`config.mk`:
```
export PLATFORM = asap7
export DESIGN_NAME = alu_issue_sequencer_flat
export DESIGN_NICKNAME = d
export VERILOG_FILES = /design/src/rtl/alu_issue_sequencer_pkg.sv /design/src/rtl/alu_issue_sequencer_if.sv /design/src/rtl/alu_issue_sequencer_op_decode.sv /design/src/rtl/alu_issue_sequencer.sv /design/src/flat_wrapper.sv
export SDC_FILE = /design/constraint.sdc
export NUM_CORES = 1
export LEC_CHECK = 0
export ABC_CLOCK_PERIOD_IN_PS = 320
export BUFFER_PORTS_ARGS = -buffer_cell BUFx2_ASAP7_75t_R
export CORE_ASPECT_RATIO = 0.75
export CORE_UTILIZATION = 50
export CORNER = TC
export CTS_BUF_LIST = BUFx4_ASAP7_75t_R BUFx8_ASAP7_75t_R BUFx16f_ASAP7_75t_R
export DETAILED_ROUTE_END_ITERATION = 8
export PLACE_DENSITY = 0.85
export SYNTH_ARGS = -nofsm -noshare
export SYNTH_HDL_FRONTEND = slang
export SYNTH_SLANG_ARGS = --single-unit
```
`constraint.sdc`:
```
# times in ps, capacitances in fF
create_clock -name clk -period 320 [get_ports clk]
set_input_delay 16 -clock clk [delete_from_list [all_inputs] [get_ports clk]]
set_output_delay 16 -clock clk [all_outputs]
set_load 0.5 [all_outputs]
```
`src/rtl/alu_issue_sequencer_pkg.sv`:
```
// ALU issue sequencer shared types.
// Opcodes, group and FSM state enums.
package alu_pkg;

  localparam logic [3:0] OP_ADD  = 4'd0;
  localparam logic [3:0] OP_SUB  = 4'd1;
  localparam logic [3:0] OP_LT   = 4'd2;
  localparam logic [3:0] OP_GT   = 4'd3;
  localparam logic [3:0] OP_XOR  = 4'd4;
  localparam logic [3:0] OP_SLL  = 4'd5;
  localparam logic [3:0] OP_SAR  = 4'd6;
  localparam logic [3:0] OP_ROTL = 4'd7;
  localparam logic [3:0] OP_ROTR = 4'd8;

  typedef enum logic [1:0] {
    GRP_NONE,
    GRP_ARITH,
    GRP_LOGIC,
    GRP_SHIFT
  } grp_e;

  typedef enum logic [1:0] {
    IDLE,
    EXEC,
    RESP
  } state_e;

  function automatic logic [2:0] grp_en(grp_e g);
    logic [2:0] en;
    en = 3'b000;
    case (g)
      GRP_ARITH: en = 3'b100;
      GRP_LOGIC: en = 3'b010;
      GRP_SHIFT: en = 3'b001;
      default:   en = 3'b000;
    endcase
    return en;
  endfunction

endpackage

```
`src/rtl/alu_issue_sequencer_if.sv`:
```
// Request/response and ALU-side bundle.
// slave = sequencer, master = environment.
interface alu_issue_sequencer_if #(
  parameter int WIDTH = 32
);
  logic             in_valid;
  logic             in_ready;
  logic [3:0]       in_op;
  logic [WIDTH-1:0] in_a;
  logic [WIDTH-1:0] in_b;
  logic [2:0]       alu_en;
  logic [3:0]       alu_op;
  logic [WIDTH-1:0] alu_a;
  logic [WIDTH-1:0] alu_b;
  logic [WIDTH-1:0] alu_result;
  logic             out_valid;
  logic             out_ready;
  logic [WIDTH-1:0] out_data;
  logic             out_err;

  modport slave (
    input  in_valid, in_op, in_a, in_b,
    input  alu_result, out_ready,
    output in_ready, alu_en, alu_op,
    output alu_a, alu_b,
    output out_valid, out_data, out_err
  );

  modport master (
    output in_valid, in_op, in_a, in_b,
    output alu_result, out_ready,
    input  in_ready, alu_en, alu_op,
    input  alu_a, alu_b,
    input  out_valid, out_data, out_err
  );
endinterface

```
`src/rtl/alu_issue_sequencer_op_decode.sv`:
```
// Opcode to ALU group decode.
// Purely combinational.
module alu_op_decode
  import alu_pkg::*;
(
  input  logic [3:0] op,
  output grp_e       grp,
  output logic       legal
);

  // map opcode onto its execution group
  always_comb begin
    grp   = GRP_NONE;
    legal = 1'b1;
    unique case (1'b1)
      (op <= OP_GT): grp = GRP_ARITH;
      (op == OP_XOR): grp = GRP_LOGIC;
      (op >= OP_SLL && op <= OP_ROTR):
        grp = GRP_SHIFT;
      default: legal = 1'b0;
    endcase
  end

endmodule

```
`src/rtl/alu_issue_sequencer.sv`:
```
// ALU issue sequencer: captures a request,
// drives the ALU for its latency, holds result.
module alu_issue_sequencer
  import alu_pkg::*;
#(
  parameter int WIDTH     = 32,
  parameter int SHIFT_LAT = 3
) (
  input logic clk,
  input logic rst,
  alu_issue_sequencer_if.slave io
);

  state_e           state;
  state_e           state_nxt;
  logic [3:0]       cnt;
  logic [3:0]       cnt_nxt;
  logic [3:0]       op_q;
  logic [WIDTH-1:0] a_q;
  logic [WIDTH-1:0] b_q;
  logic [WIDTH-1:0] data_q;
  logic [WIDTH-1:0] data_nxt;
  logic             err_q;
  logic             err_nxt;
  logic             accept;
  logic [3:0]       op_sel;
  logic [3:0]       lat_m1;
  grp_e             grp;
  logic             legal;

  // accept in IDLE, or in RESP while the
  // consumer takes the held response
  always_comb begin
    io.in_ready = !rst &&
      (state == IDLE ||
       (state == RESP && io.out_ready));
  end

  assign accept = io.in_valid && io.in_ready;

  // decode the opcode being captured, which
  // equals the held opcode when no accept
  assign op_sel = accept ? io.in_op : op_q;

  alu_op_decode u_dec (
    .op    (op_sel),
    .grp   (grp),
    .legal (legal)
  );

  assign lat_m1 = (grp == GRP_SHIFT) ?
    4'(SHIFT_LAT - 1) : 4'd0;

  // next state, countdown and response capture
  always_comb begin
    state_nxt = state;
    cnt_nxt   = cnt;
    data_nxt  = data_q;
    err_nxt   = err_q;
    unique case (state)
      IDLE, RESP: begin
        if (accept) begin
          if (legal) begin
            state_nxt = EXEC;
            cnt_nxt   = lat_m1;
          end else begin
            state_nxt = RESP;
            data_nxt  = '0;
            err_nxt   = 1'b1;
          end
        end else if (state == RESP &&
                     io.out_ready) begin
          state_nxt = IDLE;
        end
      end
      EXEC: begin
        if (cnt == 4'd0) begin
          state_nxt = RESP;
          data_nxt  = io.alu_result;
          err_nxt   = 1'b0;
        end else begin
          cnt_nxt = cnt - 4'd1;
        end
      end
      default: state_nxt = IDLE;
    endcase
  end

  // state, counter, request and response regs
  always_ff @(posedge clk) begin
    if (rst) begin
      state  <= IDLE;
      cnt    <= '0;
      op_q   <= '0;
      a_q    <= '0;
      b_q    <= '0;
      data_q <= '0;
      err_q  <= 1'b0;
    end else begin
      state  <= state_nxt;
      cnt    <= cnt_nxt;
      data_q <= data_nxt;
      err_q  <= err_nxt;
      if (accept) begin
        op_q <= io.in_op;
        a_q  <= io.in_a;
        b_q  <= io.in_b;
      end
    end
  end

  assign io.alu_en = (state == EXEC) ?
    grp_en(grp) : 3'b000;
  assign io.alu_op    = op_q;
  assign io.alu_a     = a_q;
  assign io.alu_b     = b_q;
  assign io.out_valid = (state == RESP);
  assign io.out_data  = data_q;
  assign io.out_err   = err_q;

endmodule

```
`src/flat_wrapper.sv`:
```
// flat-port wrapper written by rule: the top's interface ports become plain ports
module alu_issue_sequencer_flat import alu_pkg::*;
#(
  parameter int WIDTH     = 32,
  parameter int SHIFT_LAT = 3
)
  (clk, rst, io_in_valid, io_in_op, io_in_a, io_in_b, io_alu_result, io_out_ready, io_in_ready, io_alu_en, io_alu_op, io_alu_a, io_alu_b, io_out_valid, io_out_data, io_out_err);
  alu_issue_sequencer_if #(.WIDTH(WIDTH)) io_i ();
  input logic clk;
  input logic rst;
  input wire logic [$bits(io_i.in_valid)-1:0] io_in_valid;
  input wire logic [$bits(io_i.in_op)-1:0] io_in_op;
  input wire logic [$bits(io_i.in_a)-1:0] io_in_a;
  input wire logic [$bits(io_i.in_b)-1:0] io_in_b;
  input wire logic [$bits(io_i.alu_result)-1:0] io_alu_result;
  input wire logic [$bits(io_i.out_ready)-1:0] io_out_ready;
  output wire logic [$bits(io_i.in_ready)-1:0] io_in_ready;
  output wire logic [$bits(io_i.alu_en)-1:0] io_alu_en;
  output wire logic [$bits(io_i.alu_op)-1:0] io_alu_op;
  output wire logic [$bits(io_i.alu_a)-1:0] io_alu_a;
  output wire logic [$bits(io_i.alu_b)-1:0] io_alu_b;
  output wire logic [$bits(io_i.out_valid)-1:0] io_out_valid;
  output wire logic [$bits(io_i.out_data)-1:0] io_out_data;
  output wire logic [$bits(io_i.out_err)-1:0] io_out_err;
  assign io_i.in_valid = io_in_valid;
  assign io_i.in_op = io_in_op;
  assign io_i.in_a = io_in_a;
  assign io_i.in_b = io_in_b;
  assign io_i.alu_result = io_alu_result;
  assign io_i.out_ready = io_out_ready;
  assign io_in_ready = io_i.in_ready;
  assign io_alu_en = io_i.alu_en;
  assign io_alu_op = io_i.alu_op;
  assign io_alu_a = io_i.alu_a;
  assign io_alu_b = io_i.alu_b;
  assign io_out_valid = io_i.out_valid;
  assign io_out_data = io_i.out_data;
  assign io_out_err = io_i.out_err;
  alu_issue_sequencer #(.WIDTH(WIDTH), .SHIFT_LAT(SHIFT_LAT)) u_core (.clk(clk), .rst(rst), .io(io_i));
endmodule
```
==> results of run 1 <==
## layout by cell type (no fill, tap or decap), drive strengths merged, types with 3 or more instances in the layout
master | Yosys | layout
BUF | 34 | 381
INV | 111 | 114
DFFHQN | 107 | 107
OA211 | 68 | 68
OR2 | 65 | 65
NOR2 | 38 | 38
AND2 | 33 | 33
AO21 | 33 | 33
AND3 | 10 | 10
NAND2 | 6 | 6
OR3 | 6 | 6
OA21 | 6 | 6
OAI21 | 4 | 4
AND4 | 4 | 4
AND5 | 3 | 3
## path summary, 6_finish.rpt
path | cells past startpoint | to | slack [ps]
hold / removal | 4 | u_core.io.out_err | 4
setup / recovery | 8 | io_alu_en[0] | -3
setup reg to reg | 9 | u_core.io.out_data[8] | 5
hold reg to reg | 1 | u_core.cnt[3] | 54
## registers in the layout (all words and copies together) (netlist names)
name,flops
u_core.io.out_data,32
u_core.state,2
u_core.cnt,4
u_core.io.alu_b,32
u_core.io.alu_op,4
u_core.io.alu_a,32
u_core.io.out_err,1
## what timing repair did
item,in CTS,in global routing
hold buffers,128,7
endpoints found under the setup margin,3,3
pin swaps,7,4
gates cloned,2,0
endpoints found under the hold margin,101,7
gates resized for setup,4,1
setup buffers,12,1
## cell type report
cell class                 instances  area, µm²
clock buffer                      13      1.764
clock inverter                     3     0.2916
fill                             535      33.11
inverter                         111      4.899
multi-input combinational        286      28.01
sequential                       107      31.20
tap                               72      2.100
timing repair buffer             368      28.27
## metrics by stage
step / setup slack, ps / power (mW) / TNS (ps)
floorplan: 36.41 / 0.5520 / 0
global placement: 27.01 / 0.6043 / 0
detailed placement: 20.15 / 0.6067 / 0
CTS: -1.082 / 0.8713 / -1.759
global route: -12.23 / 0.8977 / -30.19
finish: -3.036 / 0.8749 / -5.476
## cells by family (layout without fill, tap and decap cells)
| kind of cell | Yosys count | in the layout | share of synthesized area (%) |
|---|---|---|---|
| simple gates | 169 | 169 | 22.51 |
| compound gates | 117 | 117 | 19.13 |
| flops | 107 | 107 | 46.46 |
| buf+inv | 145 | 495 | 11.90 |
## power groups by stage
stage / combinational, mW / clock (mW) / sequential [mW]
6_report: 0.194 / 0.245 / 0.436
4_1_cts: 0.190 / 0.246 / 0.436
2_1_floorplan: 0.0997 / 0 / 0.452
5_1_grt: 0.203 / 0.258 / 0.437
3_3_place_gp: 0.151 / 0 / 0.453
3_5_place_dp: 0.154 / 0 / 0.453
## worst reg2reg max path, stage delays in order (launching register included)
cell	delay, ps
DFFHQNx1	61
BUFx3	22
OR2x2	22
AND4x2	39
BUFx3	21
AO32x2	28
BUFx10	30
NOR2x1	44
AO21x1	25
AND2x2	20
## routing by layer
layer,global-route usage [%],vias to the layer above
M1,-,2395
M2,22.69,3055
M3,25.19,437
M4,4.047,148
M5,5.624,0
M6,0,0
M7,0,-
==> impl_summary.txt, run 1 <==
----------------------------------------------------
[Route]
  Detailed-routing wirelength on M2 ... 577 µm
  Final wirelength ... between 1.5 and 2 mm
  Max layer used ... M5
  Total M3 wirelength after detailed routing ... 904 µm
  Count of routing violations after the opening detailed-route iteration ... about 130
  Number of iterations in the first detailed-routing pass ... 4
  Detailed-route wire length per cell ... between 1.5 and 2 µm
  Total DRC errors in the routed layout ... 0
  Via Count ... 6035
  Antenna-violating nets left ... 0
  M4 wirelength from detailed routing ... 193 µm
  Per-cell via count in the routed design ... 6.286

[Setup path]
  Cell type with the highest occurrence count on the critical path ... BUFx3
  Delay of the slowest cell on the worst path ... a little over 60 ps
  Worst Path Max Fanout ... 3
  Family of cells with the greatest summed delay on the critical path ... simple AND/OR/NAND/NOR gates
  Sequence of cells on the critical path ... BUFx3 > OR2x2 > AND4x2 > BUFx6f > OR3x1 > OA21x2 > AND2x2 > BUFx3
  Critical Path RT ... about 300 ps
  Endpoint class of the critical path ... output port
  Critical path launch point type ... register
  Crit path buf inv count ... 3
  Cell type of the slowest stage on the worst timing path ... DFFHQNx1
  Category of the critical setup timing path ... register to output port
  Endpoint arrival time on the critical path ... 307 ps
  Launching point of the worst reg2reg path ... u_core.state[1]
  Crit. Startpoint ... u_core.state[1]

[Timing]
  Final Hold Violating Endpoints ... 0
  Worst setup slack after layout ... -3.036 ps
  Achievable Freq ... 3.096 GHz
  Hold Slack ... 4.036 ps
  Number of pins exceeding their max-slew limit in the final report ... 0
  Setup repair after global routing missed its margin ... yes
  Tcrit/Tclk final ... 100.9%
  Endpoints failing setup ... 2
  Fin Clk Skew ... 4.422 ps
  Time the final worst path needs with I/O delays and setup ... 323.0 ps
  Actual slew at the worst max-slew pin ... 151.7 ps
  Worst slew slack as a fraction of its limit ... 52.61%

[Global routing]
  Overall fraction of global-route tracks in use ... about an eighth
  Global-route wire length before repair ... 2.815 mm
  Leftover overflow at the end of global routing ... 0
  Pin count of the biggest net entering global routing ... 66
  Vias in the first global route ... 6008

[Min path]
  Critical hold path startpoint ... io_in_op[3]
  Class of the tightest hold or removal check ... input port to register

[Power and ir drop]
  Cell Pwr Density ... 9063 mW/mm²
  Switching fraction of total power ... 25.69%
  Clock Power Share ... 28.0%
  Reported net switching power ... around 0.22 mW
  Proportion of power drawn by combinational gates ... between 20 and 25%
  Internal power ... 0.6500 mW
  IR Drop Worst-Case VDD ... 3.484 mV
  Reported leakage power ... 96.76 nW
  Flop pwr share ... between 40% and 50%

[Placement]
  HPWL after detailed placement ... 1.124 mm
  Number of cells after detailed placement ... 794
  Placer's final routability congestion estimate ... 0.5691
  Port bufs ... 209
  Placed inst area ... 82.73 µm²

[Clock network]
  Clock sinks ... 107
  CTS H-tree depth ... 3
  Number of clock buffers inserted by TritonCTS ... 9
  Deepest clock path buffer count ... 2
  CTS root buffer ... BUFx4
  Clock insertion delay at the later pin of the skew report ... 67 ps
  TritonCTS clock tree ... built
  Clock-pin slew of the registers on the worst-case setup and hold paths ... 31 ps

[Finish]
  Final std cells w/o fill ... 960
  Area added between synthesis and finish ... 43.75%
  Core utilization of the finished layout ... about three quarters
  Final non-filler cell area ... 96.53 µm²
  Layout net count ... approximately 1000
  Fraction of final layout cells sized beyond drive strength 1 ... 63.40%
  Diode insertion count for antenna repair ... 0

[Synthesis]
  Ys async rst share ... 0%
  Syn_nets ... 642
  Commonest cells in the synthesized netlist ... INVx1, DFFHQNx1, OA211x2
  Post-Synthesis Cell Area ... 67.16 µm²
  Post-synth top area cell ... DFFHQNx1
  Unique cell type count in the Yosys netlist ... 27
  Sequential area share after synthesis ... 46.46%
  Area share of the largest cell type after synthesis ... 46.46%
  Gate count of the mapped netlist ... 538
  Count of state elements after synthesis ... 107
  Ranking of synthesized cells by area ... DFFHQNx1, OA211x2, OR2x2
  Post-Syn Area per Cell ... 0.1248 µm²
  Cell with the most instances after synthesis ... INVx1
  Total number of yosys warnings ... 1
  Commonest register cell after synthesis ... DFFHQNx1

[Status]
  Violated checks ... negative setup slack
  Result of the run ... finished with violations

[Floorplanning]
  Total die area ... approximately 190 µm²
  Floorplan Core Area ... 129.6 µm²
  Initial standard-cell utilization of the core ... about half
  Number of rows created at floorplan ... 36
  Die Width ... 15.38 µm
  Height of the die ... 12.04 µm
  Top-level port count ... 210

[Flow run]
  Number of violations of the max-capacitance limit ... 0

----------------------------------------------------
No activity file was read; power rests on OpenSTA's default activity.
==> inputs of run 2 (changes only) <==
CORE_UTILIZATION = 51   (was 50)
CTS_BUF_LIST = BUFx2_ASAP7_75t_R   (was BUFx4_ASAP7_75t_R BUFx8_ASAP7_75t_R BUFx16f_ASAP7_75t_R)
PLACE_DENSITY = 0.86   (was 0.85)
==> impl_summary.txt, run 2 (synthesis gave the netlist of run 1 again) <==
----------------------------------------------------
[Status]
  Result of the run ... finished with violations
  Violated checks ... negative setup slack

[Floorplanning]
  Floorplan Core Area ... 128.1 µm²
  Height of the die ... 11.94 µm
  Top-level port count ... 210
  Initial standard-cell utilization of the core ... between 50% and 60%
  Die Width ... 15.25 µm
  Number of rows created at floorplan ... 36
  Total die area ... between 150 and 200 µm²

[Global routing]
  Overall fraction of global-route tracks in use ... 11.84%
  Vias in the first global route ... 6077
  Leftover overflow at the end of global routing ... 0
  Pin count of the biggest net entering global routing ... 101
  Global-route wire length before repair ... 2.773 mm

[Power and ir drop]
  Internal power ... roughly 0.58 mW
  IR Drop Worst-Case VDD ... 3.410 mV
  Switching fraction of total power ... between 20 and 30%
  Flop pwr share ... 54.0%
  Proportion of power drawn by combinational gates ... 24.4%
  Reported net switching power ... approximately 0.22 mW
  Cell Pwr Density ... 8329 mW/mm²
  Clock Power Share ... a little over a fifth
  Reported leakage power ... 95.59 nW

[Setup path]
  Worst Path Max Fanout ... 4
  Crit. Startpoint ... u_core.state[1]
  Critical path launch point type ... register
  Cell type with the highest occurrence count on the critical path ... BUFx3
  Critical Path RT ... 304 ps
  Category of the critical setup timing path ... register to output port
  Endpoint class of the critical path ... output port
  Delay of the slowest cell on the worst path ... 67 ps
  Cell type of the slowest stage on the worst timing path ... DFFHQNx1
  Sequence of cells on the critical path ... BUFx3 > OR2x2 > AND4x2 > AND2x2 > AO21x1 > AND4x1 > BUFx3
  Launching point of the worst reg2reg path ... u_core.state[1]
  Endpoint arrival time on the critical path ... 315 ps

[Finish]
  Core utilization of the finished layout ... 75.52%
  Diode insertion count for antenna repair ... 0
  Fraction of final layout cells sized beyond drive strength 1 ... 64.16%
  Commonest non-fill, non-tap cell in the layout ... BUFx2
  Area added between synthesis and finish ... 44.03%
  Layout net count ... 1003
  Top library cells by usage in the layout, fill and taps aside ... BUFx2, INVx1, DFFHQNx1, OA211x2, OR2x2

[Placement]
  Placer's final routability congestion estimate ... 0.5475
  Worst slack at placement ... around 26 ps
  HPWL after detailed placement ... about 1.1 mm
  Port bufs ... about 210

[Route]
  Count of routing violations after the opening detailed-route iteration ... 160
  Per-cell via count in the routed design ... around 6.3
  Total DRC errors in the routed layout ... 0
  Detailed-route wire length per cell ... 1.851 µm
  Final wirelength ... 1.807 mm
  Number of iterations in the first detailed-routing pass ... 4
  Antenna-violating nets left ... 0
  Via Count ... slightly above 6000

[Clock network]
  Deepest clock path buffer count ... 2
  TritonCTS clock tree ... built
  Clock-pin slew of the registers on the worst-case setup and hold paths ... approximately 50 ps
  Clock insertion delay at the later pin of the skew report ... about 72 ps
  Clock sinks ... ~110
  CTS H-tree depth ... 3
  CTS root buffer ... BUFx2
  Number of clock buffers inserted by TritonCTS ... 9

[Timing]
  Endpoints failing setup ... 3
  Worst setup slack after layout ... -10.66 ps
  Fin Clk Skew ... 7.697 ps
  Tcrit/Tclk final ... 103.3%
  Worst slew slack as a fraction of its limit ... between 50% and 60%
  Setup repair after global routing missed its margin ... yes
  Time the final worst path needs with I/O delays and setup ... 330.7 ps
  Actual slew at the worst max-slew pin ... approximately 140 ps
  Number of pins exceeding their max-slew limit in the final report ... 0
  Final Hold Violating Endpoints ... 0
  Achievable Freq ... 3.024 GHz

[Min path]
  Class of the tightest hold or removal check ... input port to register
  Critical hold path startpoint ... io_alu_result[1]

[Flow run]
  Number of violations of the max-capacitance limit ... 0

----------------------------------------------------
-- run 2: cell count changes in the layout (fill, tap and decap cells not counted), sizes merged --
cell	previous run	this run
BUF	381	394
CKINVDC	0	1
INV	114	116
-- run 2: layout make-up --
class / instances / area, µm²
clock buffer: 10 / 0.7290
sequential: 107 / 31.20
tap: 72 / 2.100
multi-input combinational: 286 / 28.07
timing repair buffer: 384 / 29.01
inverter: 111 / 4.899
clock inverter: 6 / 0.7144
fill: 529 / 31.35
-- run 2: path summary, 6_finish.rpt --
kind / endpoint / slack [ps] / cells past startpoint
setup / recovery: io_alu_en[1] / -11 / 7
hold / removal: u_core.io.out_data[1] / 7 / 5
setup reg to reg: u_core.io.out_data[20] / 11 / 9
hold reg to reg: u_core.cnt[3] / 53 / 1
-- run 2: metrics by stage --
step	cell area (µm²)	cells	TNS, ps	power [mW]	hold slack (ps)
floorplan	67.16	538	0	0.5520	31.37
global placement	82.58	795	0	0.6033	48.76
detailed placement	82.58	795	0	0.6058	50.04
CTS	95.28	961	-16.60	0.7997	1.132
global route	96.72	976	-65.73	0.8290	0.02034
finish	96.72	976	-21.24	0.8056	6.807
-- run 2: routing by layer --
metal | GRT usage, % | up-vias | wire length, µm
M1 | - | 2427 | -
M2 | 23.54 | 3105 | 575
M3 | 25.42 | 491 | 887
M4 | 4.004 | 156 | 214
M5 | 4.769 | 0 | 130
M6 | 0 | 0 | 0
M7 | 0 | - | 0
-- run 2: worst max-delay path: cells and delay by family (launching register included) --
family	cells	cell delay [ps]
DFF	1	67
buffers and inverters	2	41
AOI/OAI and AO/OA	1	18
and+or+nand+nor	4	116
-- run 2: power by group through the flow --
stage,combinational [mW],clock [mW],sequential (mW)
after floorplan,0.0997,0,0.452
after global placement,0.150,0,0.453
after detailed placement,0.152,0,0.453
after CTS,0.188,0.177,0.435
after global routing,0.206,0.186,0.437
final,0.197,0.173,0.435
-- run 2: timing repair --
item / in CTS / in global routing
setup endpoints to repair: 3 / 23
pin swaps: 5 / 2
hold buffers: 137 / 11
setup buffers: 11 / 3
resized for setup: 4 / 5
cloned: 2 / 1
endpoints found under the hold margin: 106 / 11
